[config.mk]
export PLATFORM = ihp-sg13g2
export DESIGN_NAME = fetch_stage
export DESIGN_NICKNAME = d
export VERILOG_FILES = /design/src/rtl/mips_pkg.sv /design/src/rtl/if_id_reg.sv /design/src/rtl/fetch_stage.sv
export SDC_FILE = /design/constraint.sdc
export NUM_CORES = 1
export LEC_CHECK = 0
export BUFFER_PORTS_ARGS = -buffer_cell sg13g2_buf_4
export CORE_ASPECT_RATIO = 1.2
export CORE_MARGIN = 22
export CORE_UTILIZATION = 56
export CTS_CLUSTER_DIAMETER = 150
export DETAILED_ROUTE_END_ITERATION = 8
export PLACE_DENSITY = 0.8
export REMOVE_ABC_BUFFERS = 1
export SYNTH_ARGS = -nofsm -noshare
export SYNTH_HDL_FRONTEND = slang
export SYNTH_SLANG_ARGS = --single-unit
[constraint.sdc]
create_clock -name clk -period 1.6 [get_ports clk]
set_input_delay 0.24 -clock clk [delete_from_list [all_inputs] [get_ports clk]]
set_output_delay 0.24 -clock clk [all_outputs]
set_load 0.02 [all_outputs]
[src/rtl/mips_pkg.sv]
// Shared definitions for the MIPS pipeline front end: reset defaults,
// instruction field positions and the fetch state encoding.
package mips_pkg;

  localparam logic [31:0] DEFAULT_RESET_PC  = 32'h0000_0000;
  localparam logic [31:0] DEFAULT_NOP_INSTR = 32'h0000_0000;  // sll $0,$0,0

  localparam int unsigned OPCODE_MSB = 31;
  localparam int unsigned OPCODE_LSB = 26;

  typedef enum logic [1:0] {
    ST_BOOT,
    ST_FETCH,
    ST_DRAIN,
    ST_HOLD
  } fetch_state_e;

  function automatic logic [31:0] word_align(input logic [31:0] a);
    return a & ~32'h0000_0003;
  endfunction

endpackage

[src/rtl/if_id_reg.sv]
// IF/ID pipeline register: instruction, PC+4 and valid, with load and flush.
// Flush wins over load and leaves PC+4 untouched.
module if_id_reg
  import mips_pkg::*;
#(
  parameter logic [31:0] NOP_INSTR = DEFAULT_NOP_INSTR
) (
  input  logic        clk,
  input  logic        rst_n,
  input  logic        i_load,
  input  logic        i_flush,
  input  logic [31:0] i_instr,
  input  logic [31:0] i_pc_plus4,
  output logic [31:0] o_instr,
  output logic [31:0] o_pc_plus4,
  output logic        o_valid
);

  logic [31:0] r_instr;
  logic [31:0] r_pc_plus4;
  logic        r_valid;

  always_ff @(posedge clk or negedge rst_n) begin
    if (!rst_n) begin
      r_instr    <= NOP_INSTR;
      r_pc_plus4 <= '0;
      r_valid    <= 1'b0;
    end else if (i_flush) begin
      r_instr <= NOP_INSTR;
      r_valid <= 1'b0;
    end else if (i_load) begin
      r_instr    <= i_instr;
      r_pc_plus4 <= i_pc_plus4;
      r_valid    <= 1'b1;
    end
  end

  assign o_instr    = r_instr;
  assign o_pc_plus4 = r_pc_plus4;
  assign o_valid    = r_valid;

endmodule

[src/rtl/fetch_stage.sv]
// Instruction fetch: PC, imem req/ready handshake, one-entry skid buffer for
// words returning under a decode stall, and the IF/ID register.
module fetch_stage
  import mips_pkg::*;
#(
  parameter logic [31:0] RESET_PC  = DEFAULT_RESET_PC,
  parameter logic [31:0] NOP_INSTR = DEFAULT_NOP_INSTR
) (
  input  logic        clk,
  input  logic        rst_n,
  input  logic        stall,
  input  logic        branch_taken,
  input  logic [31:0] branch_target,
  input  logic        jump,
  input  logic [25:0] jump_index,
  output logic        imem_req,
  output logic [31:0] imem_addr,
  input  logic        imem_ready,
  input  logic [31:0] imem_rdata,
  output logic [31:0] if_id_instr,
  output logic [31:0] if_id_pc_plus4,
  output logic        if_id_valid,
  output logic [5:0]  opcode
);

  fetch_state_e r_state;
  logic [31:0]  r_pc;
  logic [31:0]  r_pending;
  logic [31:0]  r_skid;
  logic         r_req;

  logic         w_redirect;
  logic [31:0]  w_target;
  logic [31:0]  w_pc_plus4;
  logic         w_ifid_load;
  logic         w_ifid_flush;
  logic [31:0]  w_ifid_data;
  logic [31:0]  w_ifid_instr;
  logic [31:0]  w_ifid_pc_plus4;
  logic         w_ifid_valid;

  always_comb begin
    w_redirect   = branch_taken | jump;
    w_target     = branch_taken ? word_align(branch_target)
                                : {w_ifid_pc_plus4[31:28], jump_index, 2'b00};
    w_pc_plus4   = r_pc + 32'd4;
    w_ifid_load  = 1'b0;
    w_ifid_flush = 1'b0;
    w_ifid_data  = imem_rdata;
    case (r_state)
      ST_FETCH: begin
        w_ifid_flush = w_redirect;
        w_ifid_load  = !w_redirect && imem_ready && !stall;
      end
      ST_DRAIN: w_ifid_flush = w_redirect;
      ST_HOLD: begin
        w_ifid_flush = w_redirect;
        w_ifid_load  = !w_redirect && !stall;
        w_ifid_data  = r_skid;
      end
      default: ;
    endcase
  end

  always_ff @(posedge clk or negedge rst_n) begin
    if (!rst_n) begin
      r_state   <= ST_BOOT;
      r_pc      <= word_align(RESET_PC);
      r_pending <= '0;
      r_skid    <= '0;
      r_req     <= 1'b0;
    end else begin
      case (r_state)
        ST_BOOT: begin
          r_state <= ST_FETCH;
          r_req   <= 1'b1;
        end
        ST_FETCH: begin
          if (w_redirect) begin
            if (imem_ready) begin
              r_pc <= w_target;
            end else begin
              r_pending <= w_target;
              r_state   <= ST_DRAIN;
            end
          end else if (imem_ready) begin
            if (stall) begin
              r_skid  <= imem_rdata;
              r_state <= ST_HOLD;
              r_req   <= 1'b0;
            end else begin
              r_pc <= w_pc_plus4;
            end
          end
        end
        // The in-flight request must complete before the new PC is issued;
        // a redirect arriving together with ready is the latest and wins.
        ST_DRAIN: begin
          if (imem_ready) begin
            r_pc    <= w_redirect ? w_target : r_pending;
            r_state <= ST_FETCH;
          end else if (w_redirect) begin
            r_pending <= w_target;
          end
        end
        ST_HOLD: begin
          if (w_redirect) begin
            r_skid  <= '0;
            r_pc    <= w_target;
            r_state <= ST_FETCH;
            r_req   <= 1'b1;
          end else if (!stall) begin
            r_pc    <= w_pc_plus4;
            r_state <= ST_FETCH;
            r_req   <= 1'b1;
          end
        end
      endcase
    end
  end

  if_id_reg #(
    .NOP_INSTR(NOP_INSTR)
  ) u_if_id (
    .clk       (clk),
    .rst_n     (rst_n),
    .i_load    (w_ifid_load),
    .i_flush   (w_ifid_flush),
    .i_instr   (w_ifid_data),
    .i_pc_plus4(w_pc_plus4),
    .o_instr   (w_ifid_instr),
    .o_pc_plus4(w_ifid_pc_plus4),
    .o_valid   (w_ifid_valid)
  );

  assign imem_req       = r_req;
  assign imem_addr      = r_pc;
  assign if_id_instr    = w_ifid_instr;
  assign if_id_pc_plus4 = w_ifid_pc_plus4;
  assign if_id_valid    = w_ifid_valid;
  assign opcode         = w_ifid_instr[OPCODE_MSB:OPCODE_LSB];

endmodule
Word level (Yosys, flattened, before mapping)
Cells that the tools add are included.
{"block": "word_totals", "register_bits": 164, "in_bits": 96, "out_inout_bits": 104, "elab_cells": 83}
{"block": "classes", "addsub": 1, "eq_ne": 15, "n_mux": 39, "bitwise_logic": 2, "reduce_logical": 18}
{"cell": "32-bit two-way mux", "count": 18}
{"cell": "32-bit one-hot mux with 2 select lines", "count": 2}
{"cell": "32-bit one-hot mux with 3 select lines", "count": 1}
{"cell": "32-bit by 3-bit adder with 32-bit output, second input constant", "count": 1}
{"cell": "2-bit != test, second input constant", "count": 8}
{"cell": "5-bit AND reduction", "count": 3}
{"cell": "2-bit two-way mux", "count": 7}
{"cell": "3-bit != test, second input constant", "count": 4}
{"cell": "1-bit two-way mux", "count": 8}
{"cell": "2-bit one-hot mux with 4 select lines", "count": 1}
{"cell": "2-bit nonzero test", "count": 3}
{"cell": "3-bit nonzero test", "count": 2}
{"cell": "2-bit == test, second input constant", "count": 2}
{"cell": "4-bit AND reduction", "count": 1}
{"cell": "1-bit logical AND", "count": 3}
{"cell": "1-bit one-hot mux with 3 select lines", "count": 1}
{"cell": "3-bit AND reduction", "count": 1}
{"cell": "3-bit OR reduction", "count": 1}
{"cell": "2-bit by 1-bit == test with 1-bit output, second input constant", "count": 1}
{"cell": "1-bit zero test", "count": 2}
{"cell": "2-bit zero test", "count": 1}
{"cell": "1-bit one-hot mux with 2 select lines", "count": 1}
{"cell": "2-bit AND reduction", "count": 1}
{"cell": "1-bit inverter", "count": 1}
{"cell": "1-bit OR", "count": 1}

Logic depth before layout (Yosys ltp)
Gate-level depths: netlist (run 1).
{"block": "depth", "depth_word": 7, "ltp_mapped": 9, "ltp_nobuf": 5}

By module
From an unflattened synthesis (run 1), not the netlist that was laid out.
{"block": "hier_totals", "cells_unflattened": 1033, "hier_area_um2": 16383.0}
{"mod": "fetch_stage", "n_inst": 1, "cells_per_inst": 822, "area_per_inst_um2": 11511.4, "seq_area_each_um2": 4849.9}
{"mod": "if_id_reg", "n_inst": 1, "cells_per_inst": 211, "area_per_inst_um2": 4871.7, "seq_area_each_um2": 3184.3}

Least setup slack after synthesis (run 1)
OpenSTA, ideal clock, no wires.
{"block": "synth_path", "path_kind": "register -> register", "start": "register r_pc[4], in the netlist imem_addr[4]", "end": "register r_pc[30], in the netlist imem_addr[30]", "setup_ns": 0.121, "arrival_time_ns": 1.281, "required_time_ns": 1.479, "setup_slack_ns": 0.198, "path_stages_with_launch": 8, "n_path_buf": 2, "synth_period_minus_slack_ns": 1.402, "path_cell_list": "dfrbpq_1 > buf_8 > nand4_1 > buf_4 > nor4_2 > nand4_1 > or3_1 > nand4_1"}
{"block": "synth_between", "elab_chain_len": 5, "elab_cells_between_ends": 6, "classes_between": "1 x add/sub; 5 x mux"}
{"item": "from (decl)", "line": "fetch_stage.sv:27", "rtl": "logic [31:0] r_pc;"}
{"item": "from (signal assigned)", "line": "fetch_stage.sv:68", "rtl": "r_pc <= word_align(RESET_PC);"}
{"item": "from (signal assigned)", "line": "fetch_stage.sv:81", "rtl": "r_pc <= w_target;"}
{"item": "from (signal assigned)", "line": "fetch_stage.sv:92", "rtl": "r_pc <= w_pc_plus4;"}
{"item": "32-bit by 3-bit adder with 32-bit output *", "line": "fetch_stage.sv:46", "rtl": "w_pc_plus4 = r_pc + 32'd4;"}
{"item": "32-bit two-way mux *", "line": "fetch_stage.sv:87, fetch_stage.sv:112"}
{"item": "32-bit two-way mux", "line": "fetch_stage.sv:86", "rtl": "end else if (imem_ready) begin"}
{"item": "32-bit two-way mux", "line": "fetch_stage.sv:79", "rtl": "if (w_redirect) begin"}
{"item": "32-bit one-hot mux with 3 select lines *", "line": "fetch_stage.sv:73", "rtl": "case (r_state)"}
Mark *: on every way between the ends. The rest lies on a longest branch, timed or not. The select of a mux whose other input is x is not followed.
A chain may end at the register's enable or synchronous reset.

Final worst setup path (run 1)
{"block": "layout_path", "start": "register r_pc[10], in the netlist imem_addr[10]", "end": "register r_pc[30], in the netlist imem_addr[30]"}
Same word-level chain as after synthesis.

==> metrics.txt, run 1 <==
reg2reg path depth=6; GPL Wtd Cong=0.5723; most common cell after layout, fill and taps aside=buf_4; syn_area_per_cell=16.03 um2; Pre-antenna DRT Iters=4; share of layout cells above drive strength 1=0.2202; DP Worst Slack=0.02956 ns; CTS tree=built; clock buffer depth=3; cell taking the most area after synthesis=dfrbpq_1; Slew Limit Fails=0; dpl hpwl=28990 um; pin count of the biggest net entering global routing=17; outcome=complete, but fails checks; Tmin final=1.475 ns; worst-path fanout max=7; via count of the routed design=8106; Final Hold Viols=0; Worst-path clk slew=0.03 ns; FP Rows=48; Root Driver=buf_8; crit path DAT=1.72 ns; Cell variety after synth=31; most frequent cells in the layout=buf_4 (208), dfrbpq_1 (164), buf_1 (138); final setup fails=0; Tightest Hold Check Type=input pin to flip-flop; Worst-Margin Slew=0.3595 ns; WS Path Type=flip-flop to flip-flop; max-fanout violation count=1; drt total wl=37140 um; # DRC=0; post-synth top area share=0.5110; Die Y=227.6 um; H-tree depth=5; area grow syn2layout=32.64%; Seq cells post-synth=164; Synth Warn #=1; Via density=6.197; Setup WS post-layout=0.1246 ns; placed insts=1247; RSZ-0062 raised after global routing=no; Die ar.=44820 um2; worst clock skew=0.006146 ns; IR drop worst, VDD=9432 uV; WHS=0.08995 ns; FMAX=677.8 MHz; non-filler cells, final=1308; RR Startpoint=imem_addr[10]$_DFFE_PN0P_; failing checks=fanout limit; Power Total=15.65 mW; die width=197.0 um; initial core utilization=0.5677; Startpoint Class=flip-flop; core area=27700 um2; # hold bufs at CTS=0; Final Net Count=1402; hold path start=jump_index[2]; Routed Antenna Nets=0; leak pwr=608.7 nW; top cells by area, synth=dfrbpq_1 (51%), o21ai_1 (7.5%), nand2_1 (6.1%); I/O Buffers=197; # Taps=0; PwrDens=750.5 nW/um2; nature of the critical path endpoint=flip-flop; worst-skew pair later-pin latency=0.37 ns; initial antenna violation count=0; total CTS buffers=49; number of global-route vias before repair=8164; reg2reg setup slack=0.12 ns; Max Cap Viol=0; synthesized cell area=15720 um2; slew margin rel.=0.8566; Antenna Cells=0; crit path launch=imem_addr[10]$_DFFE_PN0P_; WL/cell=28.40 um; global-route wire length before repair=56880 um; Setup TNS Final=0 ns; Seq/Total Area, Yosys=0.5110; num ports=200; Worst EP required=1.85 ns; gr usage total=0.1111; Iter 0 DRT Violations=474; Final period util=0.9221; Post-Syn Instances=981; GRT overflow=0; hold path depth=3; Clock Sinks=164
==> worst max-delay path, stage by stage, from the launching register on <==
cell	delay (ns)
dfrbpq_1	0.26
nand4_1	0.24
nor4_2	0.18
buf_2	0.15
nand4_1	0.25
or3_1	0.22
nand4_1	0.06
==> Yosys cell counts (all sizes together) <==
library cell	n
a21o	1
a21oi	83
a221oi	12
a22oi	19
and2	69
and3	5
and4	4
buf	99
dfrbpq	164
inv	16
mux2	46
nand2	133
nand2b	9
nand3	28
nand3b	2
nand4	27
nor2	64
nor2b	18
nor3	7
nor4	7
o21ai	130
or2	2
or3	9
or4	2
xnor2	19
xor2	6
==> timing repair <==
action / 4_1_cts / 5_1_grt
setup buffers: 2 / 6
pin swaps: 1 / 1
setup endpoints to repair: 14 / 14
resized for setup: 0 / 2
==> cells by family after synthesis <==
kind of cell	share of synthesized area
flip-flops	0.5110
XOR/XNOR	0.02308
multiplexers	0.05308
AO/OA/AOI/OAI	0.1479
buffers and inverters	0.05366
AND/OR/NAND/NOR	0.2113
==> metal layers <==
metal	GRT usage	part of all wire	routed length, um
Metal2	0.2823	0.51	18980
Metal3	0.1732	0.45	16740
Metal4	0.001602	0.038	1396
Metal5	0	0.00089	33
==> flip-flops by register name (all words and copies together) (netlist names) <==
signal,flops
r_state,2
r_pending,32
u_if_id.o_instr,32
u_if_id.o_pc_plus4,32
u_if_id.o_valid,1
r_skid,32
imem_req,1
imem_addr,32
==> report_power, final <==
group          switching (mW)  total (mW)  internal, mW
Clock                    1.36        4.33          2.97
Combinational            1.73        3.39          1.66
Sequential              0.623        7.93          7.31
Total                    3.71        15.7          11.9
==> per-stage QoR <==
step / utilization / instance area (um2)
3_5_place_dp: 0.6951 / 19250
4_1_cts: 0.7510 / 20800
3_3_place_gp: 0.6951 / 19250
2_1_floorplan: - / 14970
6_report: 0.7531 / 20860
5_1_grt: 0.7531 / 20860
==> final cells by class <==
cell class | instances | area [um2]
clock buffers | 49 | 1504
clock inverters | 4 | 21.77
fillers | 1183 | 6838
inverters | 16 | 87.09
multi-input cells | 702 | 6857
flip-flops and latches | 164 | 8034
repair buffers | 373 | 4353
==> worst paths after layout <==
path | endpoint
setup / recovery | imem_addr[30]$_DFFE_PN0P_
hold / removal | r_pending[4]$_DFFE_PN0P_
setup reg to reg | imem_addr[30]$_DFFE_PN0P_
hold reg to reg | r_pending[0]$_DFFE_PN0P_
max in group asynchronous | r_skid[17]$_DFFE_PN0P_
min in group asynchronous | r_pending[19]$_DFFE_PN0P_
Note: power is estimated with default switching activity, not from simulation.
==> run 2: changes to the inputs <==
--- a/config.mk
+++ b/config.mk
@@ -11,8 +11,9 @@
 export CORE_UTILIZATION = 56
 export CTS_CLUSTER_DIAMETER = 150
 export DETAILED_ROUTE_END_ITERATION = 8
-export PLACE_DENSITY = 0.8
+export PLACE_DENSITY = 0.79
 export REMOVE_ABC_BUFFERS = 1
 export SYNTH_ARGS = -nofsm -noshare
 export SYNTH_HDL_FRONTEND = slang
+export SYNTH_HIERARCHICAL = 1
 export SYNTH_SLANG_ARGS = --single-unit
==> metrics.txt, run 2 <==
top post-synthesis cells by count=nand2_1 (186), dfrbpq_1 (164), o21ai_1 (151), a21oi_1 (62), buf_1 (61); cell taking the most area after synthesis=dfrbpq_1; Cell variety after synth=31; largest family of logic cells by synthesized area=simple AND/OR/NAND/NOR gates; FMAX=668.6 MHz; Tmin final=1.496 ns; H-tree depth=5; Worst-Margin Slew=0.3158 ns; worst-path fanout max=8; Synth Warn #=4; Final Hold Viols=0; clock buffer depth=3; dpl hpwl=29730 um; synthesized cell area=16380 um2; Antenna Cells=0; Clock Sinks=164; top cells by area, synth=dfrbpq_1 (49%), o21ai_1 (8.4%), nand2_1 (8.2%); leak pwr=663.7 nW; Worst EP required=1.85 ns; PwrDens=768.4 nW/um2; # Taps=0; final setup fails=0; syn_area_per_cell=15.86 um2; # DRC=0; max-fanout violation count=1; RSZ-0062 raised after global routing=no; worst clock skew=0.007540 ns; Max Cap Viol=0; top-count cell post-synth=nand2_1; via count of the routed design=8287; Tightest Hold Check Type=input pin to flip-flop; crit-path most repeated cell=buf_1; GRT overflow=0; Die ar.=46310 um2; outcome=complete, but fails checks; post-synthesis simple-gate area fraction=0.2016; Filler Cell Count=1268; I/O Buffers=197; FP Rows=49; Seq cells post-synth=164; WHS=0.06627 ns; Startpoint Class=flip-flop; initial core utilization=0.5670; num ports=200; GPL Wtd Cong=0.5688; Pre-antenna DRT Iters=5; Final period util=0.9349; Metal4 wire length=1940 um; # hold bufs at CTS=0; number of global-route vias before repair=8266; global-route wire length before repair=57640 um; multiplexer share of the synthesized area=0.05537; post-synthesis compound-gate area fraction=0.1430; WL/cell=27.85 um; most frequent cells in the layout=buf_4 (203), nand2_1 (186), dfrbpq_1 (164); failing checks=fanout limit; Multi-input gate area=6985 um2; crit path DAT=1.75 ns; placed insts=1294; Die Y=231.4 um; Via density=6.125; Seq/Total Area, Yosys=0.4904; CTS tree=built; initial antenna violation count=0; Synth Flop Type=dfrbpq_1; WS Path Type=flip-flop to flip-flop; slew margin rel.=0.8741; non-filler cells, final=1353; Critical-path top delay cell=and4_1; nature of the critical path endpoint=flip-flop; post-synth top area share=0.4904; Slew Limit Fails=0; Metal3 WL=16310 um; total CTS buffers=49; Iter 0 DRT Violations=490; routed length on Metal2=19430 um; Cell Chain, Critical Path=buf_1, and4_1, buf_1, nand2_1, nor3_1, xnor2_1, mux2_1; critical path's largest stage delay=0.22 ns; Routed Antenna Nets=0; drt total wl=37680 um; pin count of the biggest net entering global routing=17; gr usage total=0.1083; die width=200.1 um; area grow syn2layout=28.85%; most common cell after layout, fill and taps aside=buf_4; IR drop worst, VDD=7312 uV; Worst-path clk slew=0.03 ns; share of layout cells above drive strength 1=0.2077; FF/Latch Area=8034 um2; worst-skew pair later-pin latency=0.37 ns; core area=28890 um2; post-synthesis xor/xnor area fraction=0.02569; Root Driver=buf_8; Post-Syn Instances=1033; Final Net Count=1447
run 2: final timing paths:
| check | from | end | slack, ns | cells past startpoint |
|---|---|---|---|---|
| max reg2reg | imem_addr[2]$_DFFE_PN0P_ | u_if_id/o_pc_plus4[12]$_DFFE_PN0P_ | 0.10 | 7 |
| max | imem_addr[2]$_DFFE_PN0P_ | u_if_id/o_pc_plus4[12]$_DFFE_PN0P_ | 0.10 | 7 |
| max in group asynchronous | rst_n | imem_addr[14]$_DFFE_PN0P_ | 0.94 | 3 |
| min | imem_rdata[14] | r_skid[14]$_DFFE_PN0P_ | 0.07 | 3 |
| min in group asynchronous | rst_n | imem_addr[22]$_DFFE_PN0P_ | 0.19 | 2 |
| min reg2reg | r_pending[0]$_DFFE_PN0P_ | r_pending[0]$_DFFE_PN0P_ | 0.28 | 1 |
run 2: what timing repair did:
item / 4_1_cts / 5_1_grt
pin swaps: 1 / 1
endpoints found under the hold margin: 0 / 0
setup buffers: 2 / 4
gates resized for setup: 0 / 2
setup endpoints to repair: 3 / 4
run 2: cells by family (layout without fill, tap and decap cells):
| kind of cell | Yosys count | in the layout |
|---|---|---|
| DFF | 164 | 164 |
| muxes | 50 | 50 |
| and+or+nand+nor | 388 | 388 |
| buffers and inverters | 154 | 474 |
| AOI/OAI and AO/OA | 248 | 248 |
| xor gates and xnor gates | 29 | 29 |
run 2: report_power, final:
part	switching, mW	internal, mW	total [mW]
Clock	1.36	2.97	4.33
Combinational	2.05	1.77	3.82
Sequential	0.615	7.45	8.06
Total	4.03	12.2	16.2
run 2: area by class of cell:
type / count / share of cell area
timing repair buffer: 369 / 0.2028
inverter: 52 / 0.01341
clock inverter: 4 / 0.001031
clock buffer: 49 / 0.07125
multi-input combinational: 715 / 0.3309
sequential: 164 / 0.3806
run 2: worst max-delay path, delay by kind of cell, from the launching register on:
kind,cells,cell delay [ns]
xor+xnor,1,0.14
buf+inv,2,0.32
flops,1,0.19
mux,1,0.12
simple gates,3,0.60
run 2: metal layers:
| metal | part of all wire | global-route usage |
|---|---|---|
| Metal2 | 0.52 | 0.2733 |
| Metal3 | 0.43 | 0.1634 |
| Metal4 | 0.051 | 0.008623 |
| Metal5 | 0 | 0 |
run 2: metrics by stage:
stage / total power, mW / utilization / setup TNS (ns) / setup slack, ns / area (um2)
floorplan: 9.981 / - / -180.57 / -2.321 / 15290
global placement: 11.78 / 0.6756 / 0 / 0.04764 / 19520
detailed placement: 11.91 / 0.6756 / -0.06297 / -0.03889 / 19520
CTS: 16.26 / 0.7290 / 0 / 0.06033 / 21060
global route: 16.91 / 0.7306 / 0 / 0.0007345 / 21110
finish: 16.22 / 0.7306 / 0 / 0.1042 / 21110
